<file path="config.mk">
export PLATFORM = asap7
export DESIGN_NAME = event_read_control
export DESIGN_NICKNAME = d
export VERILOG_FILES = /design/src/rtl/event_buf_pkg.sv /design/src/rtl/read_skid_fifo.sv /design/src/rtl/event_read_control.sv
export SDC_FILE = /design/constraint.sdc
export NUM_CORES = 1
export LEC_CHECK = 0
export BUFFER_PORTS_ARGS = -buffer_cell BUFx2_ASAP7_75t_R
export CORE_AREA = 1.5 1.5 15.8 16
export CORNER = BC
export DETAILED_ROUTE_END_ITERATION = 8
export DIE_AREA = 0 0 17.3 17.5
export GPL_TIMING_DRIVEN = 1
export SYNTH_ARGS = -nofsm -noshare
export SYNTH_HDL_FRONTEND = slang
export SYNTH_SLANG_ARGS = --single-unit
</file>
<file path="constraint.sdc">
# times in ps, capacitances in fF
create_clock -name clk -period 270 [get_ports clk]
set_input_delay 27 -clock clk [delete_from_list [all_inputs] [get_ports clk]]
set_output_delay 27 -clock clk [all_outputs]
set_load 3 [all_outputs]
</file>
<file path="src/rtl/event_buf_pkg.sv">
// Shared event-buffer parameters and read-side FSM encoding.
// Latency: none (types and constants only).
// Backpressure: not applicable.
package event_buf_pkg;

    localparam int EB_DATA_W    = 16;
    localparam int EB_WORD_W    = 4;
    localparam int EB_EPTR_W    = 6;
    localparam int EB_EVT_WORDS = 1 << EB_WORD_W;
    localparam int EB_ADDR_W    = EB_EPTR_W + EB_WORD_W;

    typedef enum logic [1:0] {
        ST_IDLE   = 2'd0,
        ST_SUBMIT = 2'd1,
        ST_READ   = 2'd2,
        ST_DRAIN  = 2'd3
    } evt_rd_state_t;

endpackage

</file>
<file path="src/rtl/read_skid_fifo.sv">
// Small synchronous FIFO catching RAM read data ahead of the output stream.
// Latency: one cycle from write to valid at the head.
// Backpressure: none internally; the writer must respect count (credit based).
module read_skid_fifo #(
    parameter int WIDTH = 18,
    parameter int DEPTH = 4,
    parameter int CNT_W = $clog2(DEPTH + 1),
    parameter int PTR_W = (DEPTH > 1) ? $clog2(DEPTH) : 1
) (
    input  logic             clk,
    input  logic             rst_n,
    input  logic             flush,
    input  logic             wr_en,
    input  logic [WIDTH-1:0] wr_data,
    input  logic             rd_en,
    output logic [WIDTH-1:0] rd_data,
    output logic             valid,
    output logic [CNT_W-1:0] count
);

    logic [WIDTH-1:0] mem [DEPTH];
    logic [PTR_W-1:0] wr_ptr;
    logic [PTR_W-1:0] rd_ptr;
    logic             do_wr;
    logic             do_rd;

    assign valid   = (count != '0);
    assign rd_data = mem[rd_ptr];
    assign do_wr   = wr_en && !flush;
    assign do_rd   = rd_en && valid && !flush;

    function automatic logic [PTR_W-1:0] ptr_inc(input logic [PTR_W-1:0] p);
        return (p == PTR_W'(DEPTH - 1)) ? '0 : p + PTR_W'(1);
    endfunction

    // Storage array: written only, never reset (head is qualified by valid).
    always_ff @(posedge clk) begin
        if (do_wr) begin
            mem[wr_ptr] <= wr_data;
        end
    end

    // Pointers and occupancy; flush empties the FIFO in one cycle.
    always_ff @(posedge clk or negedge rst_n) begin
        if (!rst_n) begin
            wr_ptr <= '0;
            rd_ptr <= '0;
            count  <= '0;
        end else if (flush) begin
            wr_ptr <= '0;
            rd_ptr <= '0;
            count  <= '0;
        end else begin
            if (do_wr) wr_ptr <= ptr_inc(wr_ptr);
            if (do_rd) rd_ptr <= ptr_inc(rd_ptr);
            count <= count + CNT_W'(do_wr) - CNT_W'(do_rd);
        end
    end

endmodule

</file>
<file path="src/rtl/event_read_control.sv">
// Claims one queued event, reads its words from the buffer RAM and streams them with sof/eof.
// Latency: r_request sampled to first o_valid is 3 + RD_LAT cycles; one word/cycle sustained.
// Backpressure: o_ready stalls the skid FIFO; RAM reads are credit-limited so it never overflows.
module event_read_control
    import event_buf_pkg::*;
#(
    parameter int DATA_W     = EB_DATA_W,
    parameter int WORD_W     = EB_WORD_W,
    parameter int EPTR_W     = EB_EPTR_W,
    parameter int RD_LAT     = 2,
    parameter int FIFO_DEPTH = 4
) (
    input  logic                     clk,
    input  logic                     rst_n,
    input  logic                     live_rising,
    input  logic                     r_request,
    output logic                     r_submit,
    output logic                     mem_rd_en,
    output logic [EPTR_W+WORD_W-1:0] mem_rd_addr,
    input  logic [DATA_W-1:0]        mem_rd_data,
    output logic [DATA_W-1:0]        o_data,
    output logic                     o_valid,
    input  logic                     o_ready,
    output logic                     o_sof,
    output logic                     o_eof,
    output logic                     rd_done,
    output logic                     busy,
    output logic [15:0]              evt_count
);

    localparam int EVT_WORDS = 1 << WORD_W;
    localparam int FW        = DATA_W + 2;
    localparam int CNT_W     = $clog2(FIFO_DEPTH + 1);

    evt_rd_state_t     state;
    evt_rd_state_t     state_nxt;
    logic [EPTR_W-1:0] evt_ptr;
    logic [WORD_W-1:0] word_idx;
    logic [RD_LAT-1:0] sr_vld;
    logic [RD_LAT-1:0] sr_sof;
    logic [RD_LAT-1:0] sr_eof;
    logic [7:0]        inflight;
    logic [CNT_W-1:0]  fifo_count;
    logic              fifo_vld;
    logic [FW-1:0]     fifo_head;
    logic              credit;
    logic              last_word;
    logic              eof_accept;

    assign last_word   = (word_idx == WORD_W'(EVT_WORDS - 1));
    assign mem_rd_addr = {evt_ptr, word_idx};
    assign busy        = (state != ST_IDLE);

    // Reads outstanding in the RAM latency pipeline.
    always_comb begin
        inflight = '0;
        for (int i = 0; i < RD_LAT; i++) begin
            inflight = inflight + 8'(sr_vld[i]);
        end
    end

    assign credit = (8'(fifo_count) + inflight) < 8'(FIFO_DEPTH);

    // Output head is zeroed when empty so all stream outputs read 0 in reset.
    assign o_valid    = fifo_vld;
    assign o_data     = fifo_vld ? fifo_head[DATA_W-1:0] : '0;
    assign o_sof      = fifo_vld && fifo_head[DATA_W+1];
    assign o_eof      = fifo_vld && fifo_head[DATA_W];
    assign eof_accept = o_valid && o_ready && o_eof;

    // FSM state register.
    always_ff @(posedge clk or negedge rst_n) begin
        if (!rst_n) state <= ST_IDLE;
        else        state <= state_nxt;
    end

    // Next-state and strobes; a run-start flush overrides everything.
    always_comb begin
        state_nxt = state;
        r_submit  = 1'b0;
        mem_rd_en = 1'b0;
        rd_done   = 1'b0;
        case (state)
            ST_IDLE: begin
                if (r_request) state_nxt = ST_SUBMIT;
            end
            ST_SUBMIT: begin
                r_submit  = 1'b1;
                state_nxt = ST_READ;
            end
            ST_READ: begin
                if (credit) begin
                    mem_rd_en = 1'b1;
                    if (last_word) state_nxt = ST_DRAIN;
                end
            end
            ST_DRAIN: begin
                if (eof_accept) begin
                    rd_done   = 1'b1;
                    state_nxt = ST_IDLE;
                end
            end
            default: state_nxt = ST_IDLE;
        endcase
        if (live_rising) begin
            state_nxt = ST_IDLE;
            r_submit  = 1'b0;
            mem_rd_en = 1'b0;
            rd_done   = 1'b0;
        end
    end

    // Event pointer, word index and completed-event counter.
    always_ff @(posedge clk or negedge rst_n) begin
        if (!rst_n) begin
            evt_ptr   <= '0;
            word_idx  <= '0;
            evt_count <= '0;
        end else if (live_rising) begin
            evt_ptr   <= '0;
            word_idx  <= '0;
            evt_count <= '0;
        end else begin
            if (state == ST_SUBMIT) word_idx <= '0;
            else if (mem_rd_en)     word_idx <= word_idx + WORD_W'(1);
            if (rd_done) begin
                evt_ptr   <= evt_ptr + EPTR_W'(1);
                evt_count <= evt_count + 16'd1;
            end
        end
    end

    // Read-latency pipeline: tags each issued read until its data returns.
    always_ff @(posedge clk or negedge rst_n) begin
        if (!rst_n) begin
            sr_vld <= '0;
            sr_sof <= '0;
            sr_eof <= '0;
        end else if (live_rising) begin
            sr_vld <= '0;
            sr_sof <= '0;
            sr_eof <= '0;
        end else begin
            for (int i = RD_LAT - 1; i > 0; i--) begin
                sr_vld[i] <= sr_vld[i-1];
                sr_sof[i] <= sr_sof[i-1];
                sr_eof[i] <= sr_eof[i-1];
            end
            sr_vld[0] <= mem_rd_en;
            sr_sof[0] <= mem_rd_en && (word_idx == '0);
            sr_eof[0] <= mem_rd_en && last_word;
        end
    end

    read_skid_fifo #(
        .WIDTH (FW),
        .DEPTH (FIFO_DEPTH)
    ) u_fifo (
        .clk     (clk),
        .rst_n   (rst_n),
        .flush   (live_rising),
        .wr_en   (sr_vld[RD_LAT-1]),
        .wr_data ({sr_sof[RD_LAT-1], sr_eof[RD_LAT-1], mem_rd_data}),
        .rd_en   (o_ready),
        .rd_data (fifo_head),
        .valid   (fifo_vld),
        .count   (fifo_count)
    );

endmodule

</file>
==> After elaboration in Yosys (flattened, before gate mapping) <==
Memory sizes are Yosys's and may differ from the RTL's.
Index checks and enable logic that the tools add are counted.
{ "word_totals": {"regBits": 41, "latchBits": 0, "mem_bits_rw": 72, "mem_bits_ro": 0, "inputBits": 21, "wordCells": 83, "n_memories": 1} }
{ "classes": {"add_sub_neg": 9, "n_mul": 0, "div": 0, "order_cmp": 1, "n_eq_ne": 10, "n_shift": 0, "muxes": 34, "bitwise": 0, "reduce_logical": 18} }
{ "memory_table": {"columns": ["memory", "words", "width", "read_ports", "rd_clocked_by_memory_dff", "write_ports", "line_no", "rtl"], "rows": [
  ["u_fifo.mem", 4, 18, 1, 0, 1, "read_skid_fifo.sv:21", "logic [WIDTH-1:0] mem [DEPTH];"]
]} }
{ "op_table": {"columns": ["operator", "count"], "rows": [
  ["$mux W16", 3],
  ["$mux W2", 14],
  ["$add A16 B1 Y16 const B", 1],
  ["$mux W4", 3],
  ["$mux W6", 2],
  ["$ne A3 B3 Y1 const B", 4],
  ["$mux W1", 10],
  ["$eq A2 B2 Y1 const B", 4],
  ["$logic_and A1 B1 Y1", 8],
  ["$pmux W2 S4", 1],
  ["$reduce_bool A2 Y1", 4],
  ["$add A6 B1 Y6 const B", 1],
  ["$reduce_bool A3 Y1", 2],
  ["$add A2 B1 Y2 const B", 2],
  ["$add A3 B2 Y4", 1],
  ["$add A4 B1 Y4 const B", 1],
  ["$eq A4 B4 Y1 const B", 1],
  ["$logic_not A4 Y1", 1],
  ["$lt A4 B3 Y1 const B", 1],
  ["$reduce_and A4 Y1", 1],
  ["$add A3 B1 Y3", 1],
  ["$mux W3", 1],
  ["$sub A3 B1 Y3", 1],
  ["$add A1 B1 Y2", 1],
  ["3 further kinds", 3]
]} }

==> Longest topological paths before layout <==
Gate-level depths: netlist (run 1).
{ "logic_depth": {"depth_word": 9, "ltp_mapped": 7, "mapped_depth_nobuf": 6} }

==> Modules after synthesis <==
Synthesis (run 1) repeated with hierarchy kept, for this count alone.
{ "unflattened": {"hier_cells": 669, "hier_area_um2": 86.751} }
{ "modules_own_cells": {"columns": ["mod", "instances", "cells_each", "area_each_um2", "seq_area_each_um2"], "rows": [
  ["read_skid_fifo", 1, 475, 59.501, 23.649],
  ["event_read_control", 1, 194, 27.250, 12.889]
]} }

==> Worst setup path before layout (run 1) <==
No wires, ideal clock.
{ "synth_timing": {"path_kind": "reg2reg", "startpoint": "register evt_count[5]", "endpoint": "register evt_count[12]", "setup_ps": 15.0, "arrival_time_ps": 193.6, "required_ps": 255.0, "path_slack_ps": 61.4, "stages_incl_launch_ff": 7, "path_buffers": 1, "synth_period_minus_slack_ps": 208.6, "cell_sequence": "DFFASRHQNx1 -> OR4x1 -> OR4x1 -> BUFx6f -> OR3x1 -> OR4x1 -> NAND2x1"} }
{ "synth_between": {"elab_chain_cells": 3} }
{ "synth_lines": {"columns": ["element", "line_no", "rtl"], "rows": [
  ["start, declared", "event_read_control.sv:28", "output logic [15:0] evt_count"],
  ["start signal, assigned", "event_read_control.sv:128", "evt_count <= evt_count + 16'd1;"],
  ["$add A16 B1 Y16", "event_read_control.sv:128", null],
  ["$mux W16", "event_read_control.sv:126", "if (rd_done) begin"],
  ["$mux W16", "event_read_control.sv:119", "end else if (live_rising) begin"]
]} }
No other way between the ends. The select of a mux whose other input is x is not followed.
A chain may end at the register's enable or synchronous reset.

==> Final worst setup path (run 1) <==
{ "layout_timing": {"startpoint": "register u_fifo.rd_ptr[1]", "endpoint": "output o_data[2]"} }
{ "layout_between": {"elab_chain_cells": 2} }
{ "layout_lines": {"columns": ["element", "line_no", "rtl"], "rows": [
  ["start, declared", "read_skid_fifo.sv:23", "logic [PTR_W-1:0] rd_ptr;"],
  ["start signal, assigned", "read_skid_fifo.sv:55", "if (do_rd) rd_ptr <= ptr_inc(rd_ptr);"],
  ["$mem_v2 Z4 W18", null, null],
  ["$mux W16", "event_read_control.sv:66", "assign o_data = fifo_vld ? fifo_head[DATA_W-1:0] : '0;"],
  ["end, declared", "event_read_control.sv:21", "output logic [DATA_W-1:0] o_data,"]
]} }
No other way between the ends.

==> run metrics, run 1 <==
routed vias/inst between 6 and 7; top-count cell post-synth INVx1; Fmax achieved about 3800 MHz; DRC viols 0; fin crit period 261 ps; critical-path maximum fanout 38; Synth Flop Type DFFHQNx1; worst skew pair latency between 60 and 70 ps; WHS 2.42 ps; Slew Viols, Final 0; Crit-path slowest cell DFFASRHQNx1; Top Family by Delay on Critical Path buffers and inverters; Synth Instances around 600; antenna-violating nets left 0; Yosys Warn Count 1; Initial DRT Pass Iterations 3; Worst Clk Skew ~3.4 ps; CTS tree built; Post-Route Utilization ~48%; GRT Total Usage around 6.7%; worst r2r src evt_count[5]$_DFFE_PN0P_; Hold Crit Start live_rising; crit-path cells BUFx4f -> NAND2x1 -> OA211x2 -> OA21x2 -> BUFx2; Synth area leaders DFFHQNx1 26%, DFFASRHQNx1 19%, OA21x2 8.1%; Hold WC Path Type input pin to flop; Core Region 204 sq um; proportion of layout cells with a drive suffix above 1 41.0%; area grow syn2layout 21.3%; status complete, no violations; Worst Path Buf+Inv 2; Final Hold Fails 0; number of buffers created by CTS 17; first-pass GRT wire length ~2.6 mm; DR vias approximately 5,700; Setup Slack @ Placement about 47 ps; endpoint type of the worst setup path primary output; Power Density between 20,000 and 25,000 nW/um^2; Syn Area/Cell around 0.13 sq um; startpoint class of the critical path flop; crit path launch u_fifo.rd_ptr[1]$_DFFE_PN0P_; final setup fails 0; Post-synth top cells 73 x INVx1, 72 x DFFHQNx1, 68 x NAND2x1; Peak VDD IR around 6400 uV; Final HPWL DP about 1.1 mm; clk slew on worst S/H paths around 11 ps; drt wl/cell 1.88 microns; root buffer cell BUFx4; vias in the first global route between 5,000 and 6,000; largest net degree at the start of global routing between 40 and 50; port bufs ~70; total power 0.00210 W; R2R cell count 5; Synth cell types 36; Rows 53; Synth Cell Area 80.2 sq um; Ports 70; GRT overflow 0; htree depth 4; DRC marker count from the first detailed-route iteration 83; full die area 303 sq um; Synth async-reset ratio roughly 36%; GP Congestion 0.530; ratio of final minimum period to clock period 96.5%; hold path cells 3; Final WS setup 9.38 ps; critical path depth 5; CP arrival approximately 230 ps; sequential element share of the synthesized area between 40 and 50%; #FFs+latches synth between 100 and 150; relative slew slack 57.9%; fin nets around 770; CP max stage delay ~53 ps; setup TNS 0 ps; worst slew pin tran 135 ps; Initial Utilization 39.3%; worst setup path category flop to primary output; Max clock buf depth 2; Pleak between 60 and 70 nW; post-synth top area cell DFFHQNx1; unrepaired setup endpoints after global routing no; Sink Count about 110; ant diodes 0; die width between 15 and 20 microns; Synth top area share roughly a quarter; Post-Route WL about 1.6 mm; CP Data Required Time 243 ps; Die Y about 18 microns; MaxCap Viol Count 0
[registers in the layout (all words and copies together), names as in the netlist, 3 cells and up]
signal	count
evt_count	16
evt_ptr	6
u_fifo.count	3
u_fifo.mem	72
word_idx	4
[where the power goes]
part	total (W)	leakage (nW)	internal [W]	switching [W]
combinational	0.000577	39.9	0.000324	0.000254
clock	0.000857	5.54	0.000582	0.000275
sequential	0.000661	14.9	0.000615	0.0000463
[per-stage QoR]
| step | instance area, sq um | instances |
|---|---|---|
| final | 97.3 | 865 |
| after global routing | 97.3 | 865 |
| after CTS | 96.6 | 858 |
| after detailed placement | 88.1 | 790 |
| after global placement | 88.1 | 790 |
| after floorplan | 82.0 | 642 |
[cells in the final DEF, fill, tap and decap left out, types with 2 or more instances in the layout]
cell         synthesis  final
XNOR2x2              8      8
NAND2x1             68     68
INVx3                0      5
BUFx10               0     16
BUFx12               0      4
AO211x2              3      3
AND3x1              18     18
TIEHIx1              1     41
AO32x1               2      2
AO21x1              59     59
INVx2                2      2
OA211x2             43     43
OR2x2                3      3
INVx1               73     73
OA21x2              64     64
AOI211x1             3      3
AND4x1               3      3
BUFx3                5     17
DFFASRHQNx1         41     41
OR3x1               13     13
OAI21x1             12     12
DFFHQNx1            72     72
BUFx2               31    107
NOR2x1              30     30
BUFx24               0      2
OR4x1                8      8
AND2x2              27     27
BUFx4f               1      3
[cell type report]
| type | instances | area [sq um] |
|---|---|---|
| sequential | 113 | 36.5 |
| timing repair buffer | 123 | 9.26 |
| tap | 106 | 3.09 |
| fill | 1052 | 107 |
| multi-input combinational | 375 | 37.4 |
| tie | 41 | 1.79 |
| clock buffer | 27 | 5.55 |
| inverter | 75 | 3.31 |
| clock inverter | 5 | 0.365 |
[layer usage]
| metal | GRT usage [%] | routed length, microns | share of wire (%) | up-vias |
|---|---|---|---|---|
| M1 | - | - | - | 2253 |
| M2 | 14.7 | 667 | 41 | 3121 |
| M3 | 13.7 | 814 | 50 | 237 |
| M4 | 2.15 | 103 | 6.3 | 61 |
| M5 | 1.74 | 41 | 2.5 | 0 |
| M6 | 0 | 0 | 0 | 0 |
| M7 | 0 | 0 | 0 | - |
[what timing repair did]
action / in CTS / in global routing
hold buffers: 36 / 0
gates resized for setup: 0 / 2
setup buffers: 0 / 7
setup endpoints to repair: 0 / 12
hold endpoints to repair: 113 / 0
[worst paths after layout]
check | to | slack, ps
setup / recovery | o_data[2] | 9
hold / removal | sr_sof[1]$_DFF_PN0_ | 2
setup reg to reg | evt_count[12]$_DFFE_PN0P_ | 43
hold reg to reg | sr_sof[1]$_DFF_PN0_ | 34
max in group asynchronous | evt_count[1]$_DFFE_PN0P_ | 239
min in group asynchronous | evt_count[12]$_DFFE_PN0P_ | 3
[tightest hold or removal path, cell delays in order]
cell and delay (ps):
BUFx2 10, BUFx2 24, NOR2x1 13
[cells by family after synthesis]
family | after synthesis | share of synthesized area (%)
XOR/XNOR | 9 | 1.80
buffers and inverters | 113 | 7.82
other | 1 | 0.0545
AO/OA/AOI/OAI | 188 | 24.7
AND/OR/NAND/NOR | 177 | 19.9
flip-flops | 113 | 45.6
adder cells (fa/ha/maj) | 1 | 0.164
Power figures use the tool's default switching activity.
==> run 2, diff against run 1 <==
- HOLD_SLACK_MARGIN: unset -> 5.0
==> run 2 against run 1 <==
  * First-iteration DRC count decreased by 9.6%
  * Via count increased by 1.0%
  * Hold slack improved by 5.7 ps
  * Maximum frequency about the same
  * Sequential power about the same
  * Die area unchanged
  * Setup slack got worse by 0.17 ps
  * Final area increased by 1.5%
  * Flip-flop and latch count unchanged
  * Highest routed layer unchanged
==> run metrics, run 2 (same netlist as run 1, synthesis figures left out) <==
fin crit period 261 ps; proportion of layout cells with a drive suffix above 1 42.5%; routed vias/inst 6.47; Initial Utilization roughly 40%; DRC viols 0; Max clock buf depth 2; ant diodes 0; startpoint class of the critical path flop; ratio of final minimum period to clock period a little over nine tenths; Pleak approximately 61 nW; total power around 0.0021 W; vias in the first global route around 5,600; most flop-heavy register u_fifo.mem; Post-Route WL around 1.6 mm; worst setup path category flop to primary output; Initial DRT Pass Iterations 4; DRC marker count from the first detailed-route iteration 75; R2R setup slack 42 ps; worst r2r src evt_count[5]$_DFFE_PN0P_; non-filler cells in the finished layout approximately 890; CTS tree built; GP Congestion 0.530; Core Region 204 sq um; Hold Crit Endpoint u_fifo.mem[2][14]$_DFFE_PP_; reg-to-reg endpoint evt_count[12]$_DFFE_PN0P_; Fmax achieved between 3000 and 4000 MHz; Post-Route Utilization between 40% and 50%; Slew Viols, Final 0; M3 wire length between 800 and 900 microns; first-pass GRT wire length about 2.6 mm; dpl cells 790; htree depth 4; Die Y between 15 and 20 microns; CP arrival about 230 ps; M4 Routed Length between 100 and 150 microns; biggest regs u_fifo.mem (72), evt_count (16), evt_ptr (6); Hold Crit Start mem_rd_data[14]; Hold WC Path Type input pin to flop; commonest non-fill, non-tap cell in the layout BUFx2; Worst Clk Skew 3.35 ps; drt wl/cell approximately 1.9 microns; DR vias 5,729; port bufs 69; GRT overflow 0; R2R cell count 5; largest net degree at the start of global routing 39; max FFs per register between 70 and 80; most frequent cells in the layout 127 x BUFx2, 73 x INVx1, 72 x DFFHQNx1; worst skew pair latency just over 60 ps; setup TNS 0 ps; endpoint type of the worst setup path primary output; Fill cells approximately 1,100; root buffer cell BUFx4; relative slew slack roughly three fifths; Final WS setup 9.21 ps; Peak VDD IR between 6000 and 7000 uV; final setup fails 0; die width between 15 and 20 microns; status complete, no violations; Power Density around 21,000 nW/um^2; Setup Slack @ Placement approximately 47 ps; Final Hold Fails 0; antenna-violating nets left 0; fin nets 787; wl on M2 approximately 670 microns; area grow syn2layout 23.1%; Rows 53; critical-path maximum fanout 38; number of buffers created by CTS 17; CP Data Required Time 243 ps; unrepaired setup endpoints after global routing no; GRT Total Usage ~6.7%; worst slew pin tran ~120 ps; clk slew on worst S/H paths around 10 ps; Final HPWL DP ~1.1 mm; Sink Count around 110; hold path cells 4; full die area 303 sq um; MaxCap Viol Count 0; Ports 70
[run 2: power by group]
part           switching, W  total, W  internal, W
logic              0.000256  0.000584     0.000329
registers         0.0000463  0.000661     0.000615
clock network      0.000275  0.000857     0.000582
total              0.000577   0.00210      0.00153
[run 2: worst max-delay path by stage]
stage                                            start  slack [ps]  cells after the start                        end
final                     u_fifo.rd_ptr[1]$_DFFE_PN0P_           9                      5                  o_data[2]
after global routing      u_fifo.rd_ptr[1]$_DFFE_PN0P_           2                      5                    rd_done
after CTS                    u_fifo.count[0]$_DFF_PN0_         0.3                      5                    rd_done
after detailed placement      evt_count[5]$_DFFE_PN0P_          47                      5  evt_count[12]$_DFFE_PN0P_
after global placement        evt_count[5]$_DFFE_PN0P_          51                      5  evt_count[12]$_DFFE_PN0P_
after floorplan               evt_count[5]$_DFFE_PN0P_          61                      6  evt_count[12]$_DFFE_PN0P_
[run 2: layout make-up]
cell class              instances  area, sq um  area share [%]
tie cells                      41         1.79            1.82
repair buffers                143         10.7            10.9
inverters                      75         3.31            3.35
flip-flops and latches        113         36.5            37.0
clock buffers                  27         5.55            5.63
clock inverters                 5        0.365           0.369
multi-input cells             375         37.4            37.8
well taps                     106         3.09            3.13
[run 2: critical path, cell delays in order (launching register included)]
cell         delay (ps)
DFFASRHQNx1          54
BUFx4f               37
NAND2x1               9
OA211x2              27
OA21x2               17
BUFx2                16
[run 2: repair_timing]
action / in CTS / in global routing
setup buffers: 0 / 7
endpoints found under the setup margin: 0 / 12
resized for setup: 0 / 2
hold buffers: 55 / 1
hold endpoints to repair: 115 / 1
[run 2: routing by layer]
metal / GRT usage [%] / share of wire, % / vias up
M1: - / - / 2293
M2: 14.9 / 41 / 3128
M3: 13.9 / 51 / 245
M4: 2.05 / 6.3 / 63
M5: 1.74 / 2.4 / 0
M6: 0 / 0 / 0
M7: 0 / 0 / -
[run 2: through the flow]
stage                     instance area (sq um)  hold slack, ps
final                                      98.7            8.10
after CTS                                  98.0            5.19
after global routing                       98.7            6.46
after global placement                     88.1            33.7
after detailed placement                   88.1            34.2
after floorplan                            82.0            10.1
==> run 3, diff against run 2 <==
- RECOVER_POWER: unset -> 100
- SETUP_SLACK_MARGIN: unset -> 5.0
==> run 3 against run 2 <==
  * Setup slack gained 3.7 ps
  * Critical endpoint is now mem_rd_en
  * Highest routed layer unchanged
  * Largest power group unchanged
  * Final cell count down 0.23%
  * Total power is 0.19% lower
  * Hold slack better by 0.31 ps
  * Non-clock buffer count fell by 2
  * Maximum frequency grew 1.4%
==> run metrics, run 3 (same netlist as run 1, synthesis figures left out) <==
Max clock buf depth 2; ratio of final minimum period to clock period between 90% and 100%; Worst Path Buf+Inv 2; GRT overflow 0; worst skew pair latency a little over 60 ps; Post-Route Utilization 48.2%; DRC viols 0; relative slew slack roughly 58%; Final Hold Fails 0; antenna-violating nets left 0; full die area between 300 and 400 sq um; Rows 53; biggest regs u_fifo.mem (72), evt_count (16), evt_ptr (6); worst r2r src evt_count[5]$_DFFE_PN0P_; most frequent cells in the layout 135 x BUFx2, 75 x INVx1, 72 x DFFHQNx1; Worst Clk Skew roughly 3.3 ps; MaxCap Viol Count 0; Fmax achieved roughly 4000 MHz; Pleak between 60 and 70 nW; CTS tree built; Hold WC Path Type input pin to flop; commonest non-fill, non-tap cell in the layout BUFx2; clk slew on worst S/H paths between 10 and 15 ps; GP Congestion roughly 0.53; ant diodes 0; fin nets around 800; Top Family by Delay on Critical Path flip-flops; Slew Viols, Final 0; max FFs per register 72; critical-path maximum fanout 5; final setup fails 0; Design Area, Final 98.4 sq um; port bufs between 60 and 70; unrepaired setup endpoints after global routing yes; drt wl/cell ~1.9 microns; Initial DRT Pass Iterations 4; htree depth 4; Post-Route WL 1.65 mm; die width 17.3 microns; R2R cell count 5; crit-path cells MAJx2 -> OA211x2 -> NAND2x1 -> INVx1 -> BUFx2; Final HPWL DP between 1 and 1.5 mm; most flop-heavy register u_fifo.mem; proportion of layout cells with a drive suffix above 1 between 40% and 50%; timing endpoint of the critical path mem_rd_en; routed vias/inst about 6.5; CP Data Required Time roughly 240 ps; setup TNS 0 ps; vias in the first global route roughly 5,600; CP max stage delay between 50 and 60 ps; DR vias ~5,700; startpoint class of the critical path flop; DRC marker count from the first detailed-route iteration between 70 and 80; Initial Utilization 39.3%; Hold Crit Start mem_rd_data[14]; crit path launch u_fifo.count[0]$_DFF_PN0_; hold path cells 4; Sink Count about 110; root buffer cell BUFx4; Peak VDD IR 5470 uV; number of buffers created by CTS 17; Ports 70; critical path depth 5; Power Density between 20,000 and 25,000 nW/um^2; area grow syn2layout 22.7%; Die Y around 18 microns; endpoint type of the worst setup path primary output; Crit-path slowest cell DFFASRHQNx1; status complete, no violations; reg-to-reg endpoint evt_count[12]$_DFFE_PN0P_; Core Region ~200 sq um; largest net degree at the start of global routing 39; first-pass GRT wire length about 2.6 mm; R2R setup slack ~43 ps; GRT Total Usage 6.73%; fin crit period 257 ps; CP arrival about 230 ps; worst slew pin tran 135 ps; Placed Area just under 90 sq um; worst setup path category flop to primary output
[run 3: cell types whose count changed in the layout (fill, tap and decap cells not counted), sizes merged]
cell  delta
BUF      -2
[run 3: power breakdown]
| group | internal (W) | switching [W] | total, W | leakage [nW] |
|---|---|---|---|---|
| logic | 0.000326 | 0.000255 | 0.000581 | 40.2 |
| clock network | 0.000582 | 0.000275 | 0.000857 | 5.54 |
| registers | 0.000615 | 0.0000460 | 0.000661 | 14.9 |
| total | 0.00152 | 0.000576 | 0.00210 | 60.6 |
[run 3: routing by layer]
layer / wire [microns] / share of wire, % / track usage [%] / vias up
M1: - / - / - / 2289
M2: 676 / 41 / 14.8 / 3125
M3: 830 / 50 / 14.0 / 226
M4: 98 / 6.0 / 2.10 / 60
M5: 40 / 2.4 / 1.74 / 0
M6: 0 / 0 / 0 / 0
M7: 0 / 0 / 0 / -
[run 3: final cells by class]
cell class / instances / area [sq um]
multi-input combinational: 375 / 37.4
inverter: 75 / 3.28
tap: 106 / 3.09
clock buffer: 27 / 5.55
fill: 1062 / 106
timing repair buffer: 141 / 10.4
tie: 41 / 1.79
sequential: 113 / 36.5
clock inverter: 5 / 0.365
[run 3: how the worst min path moves through the flow]
stage	endpoint	slack [ps]
after global placement	sr_sof[1]$_DFF_PN0_	34
after floorplan	evt_count[0]$_DFFE_PN0P_	10
after detailed placement	sr_sof[1]$_DFF_PN0_	34
after CTS	u_fifo.mem[2][1]$_DFFE_PP_	5
after global routing	u_fifo.mem[2][14]$_DFFE_PP_	6
final	u_fifo.mem[2][14]$_DFFE_PP_	8
[run 3: what timing repair did]
| item | 4_1_cts | 5_1_grt |
|---|---|---|
| hold buffers | 55 | 1 |
| setup buffers | 2 | 3 |
| pin swaps | 0 | 2 |
| endpoints found under the hold margin | 115 | 1 |
| setup endpoints to repair | 6 | 11 |
| gates resized for setup | 1 | 2 |
[run 3: tightest hold or removal path, stage by stage]
cell and delay (ps):
BUFx2 10, BUFx2 14, AND2x2 15, AO21x1 13
[run 3: stage by stage]
stage	total power (W)	hold WS, ps	cells	worst slack, ps
2_1_floorplan	0.00112	10.1	642	61.4
3_3_place_gp	0.00124	33.7	790	50.6
3_5_place_dp	0.00124	34.2	790	46.6
4_1_cts	0.00211	5.19	879	4.23
5_1_grt	0.00216	6.46	883	3.75
6_report	0.00210	8.41	883	12.9
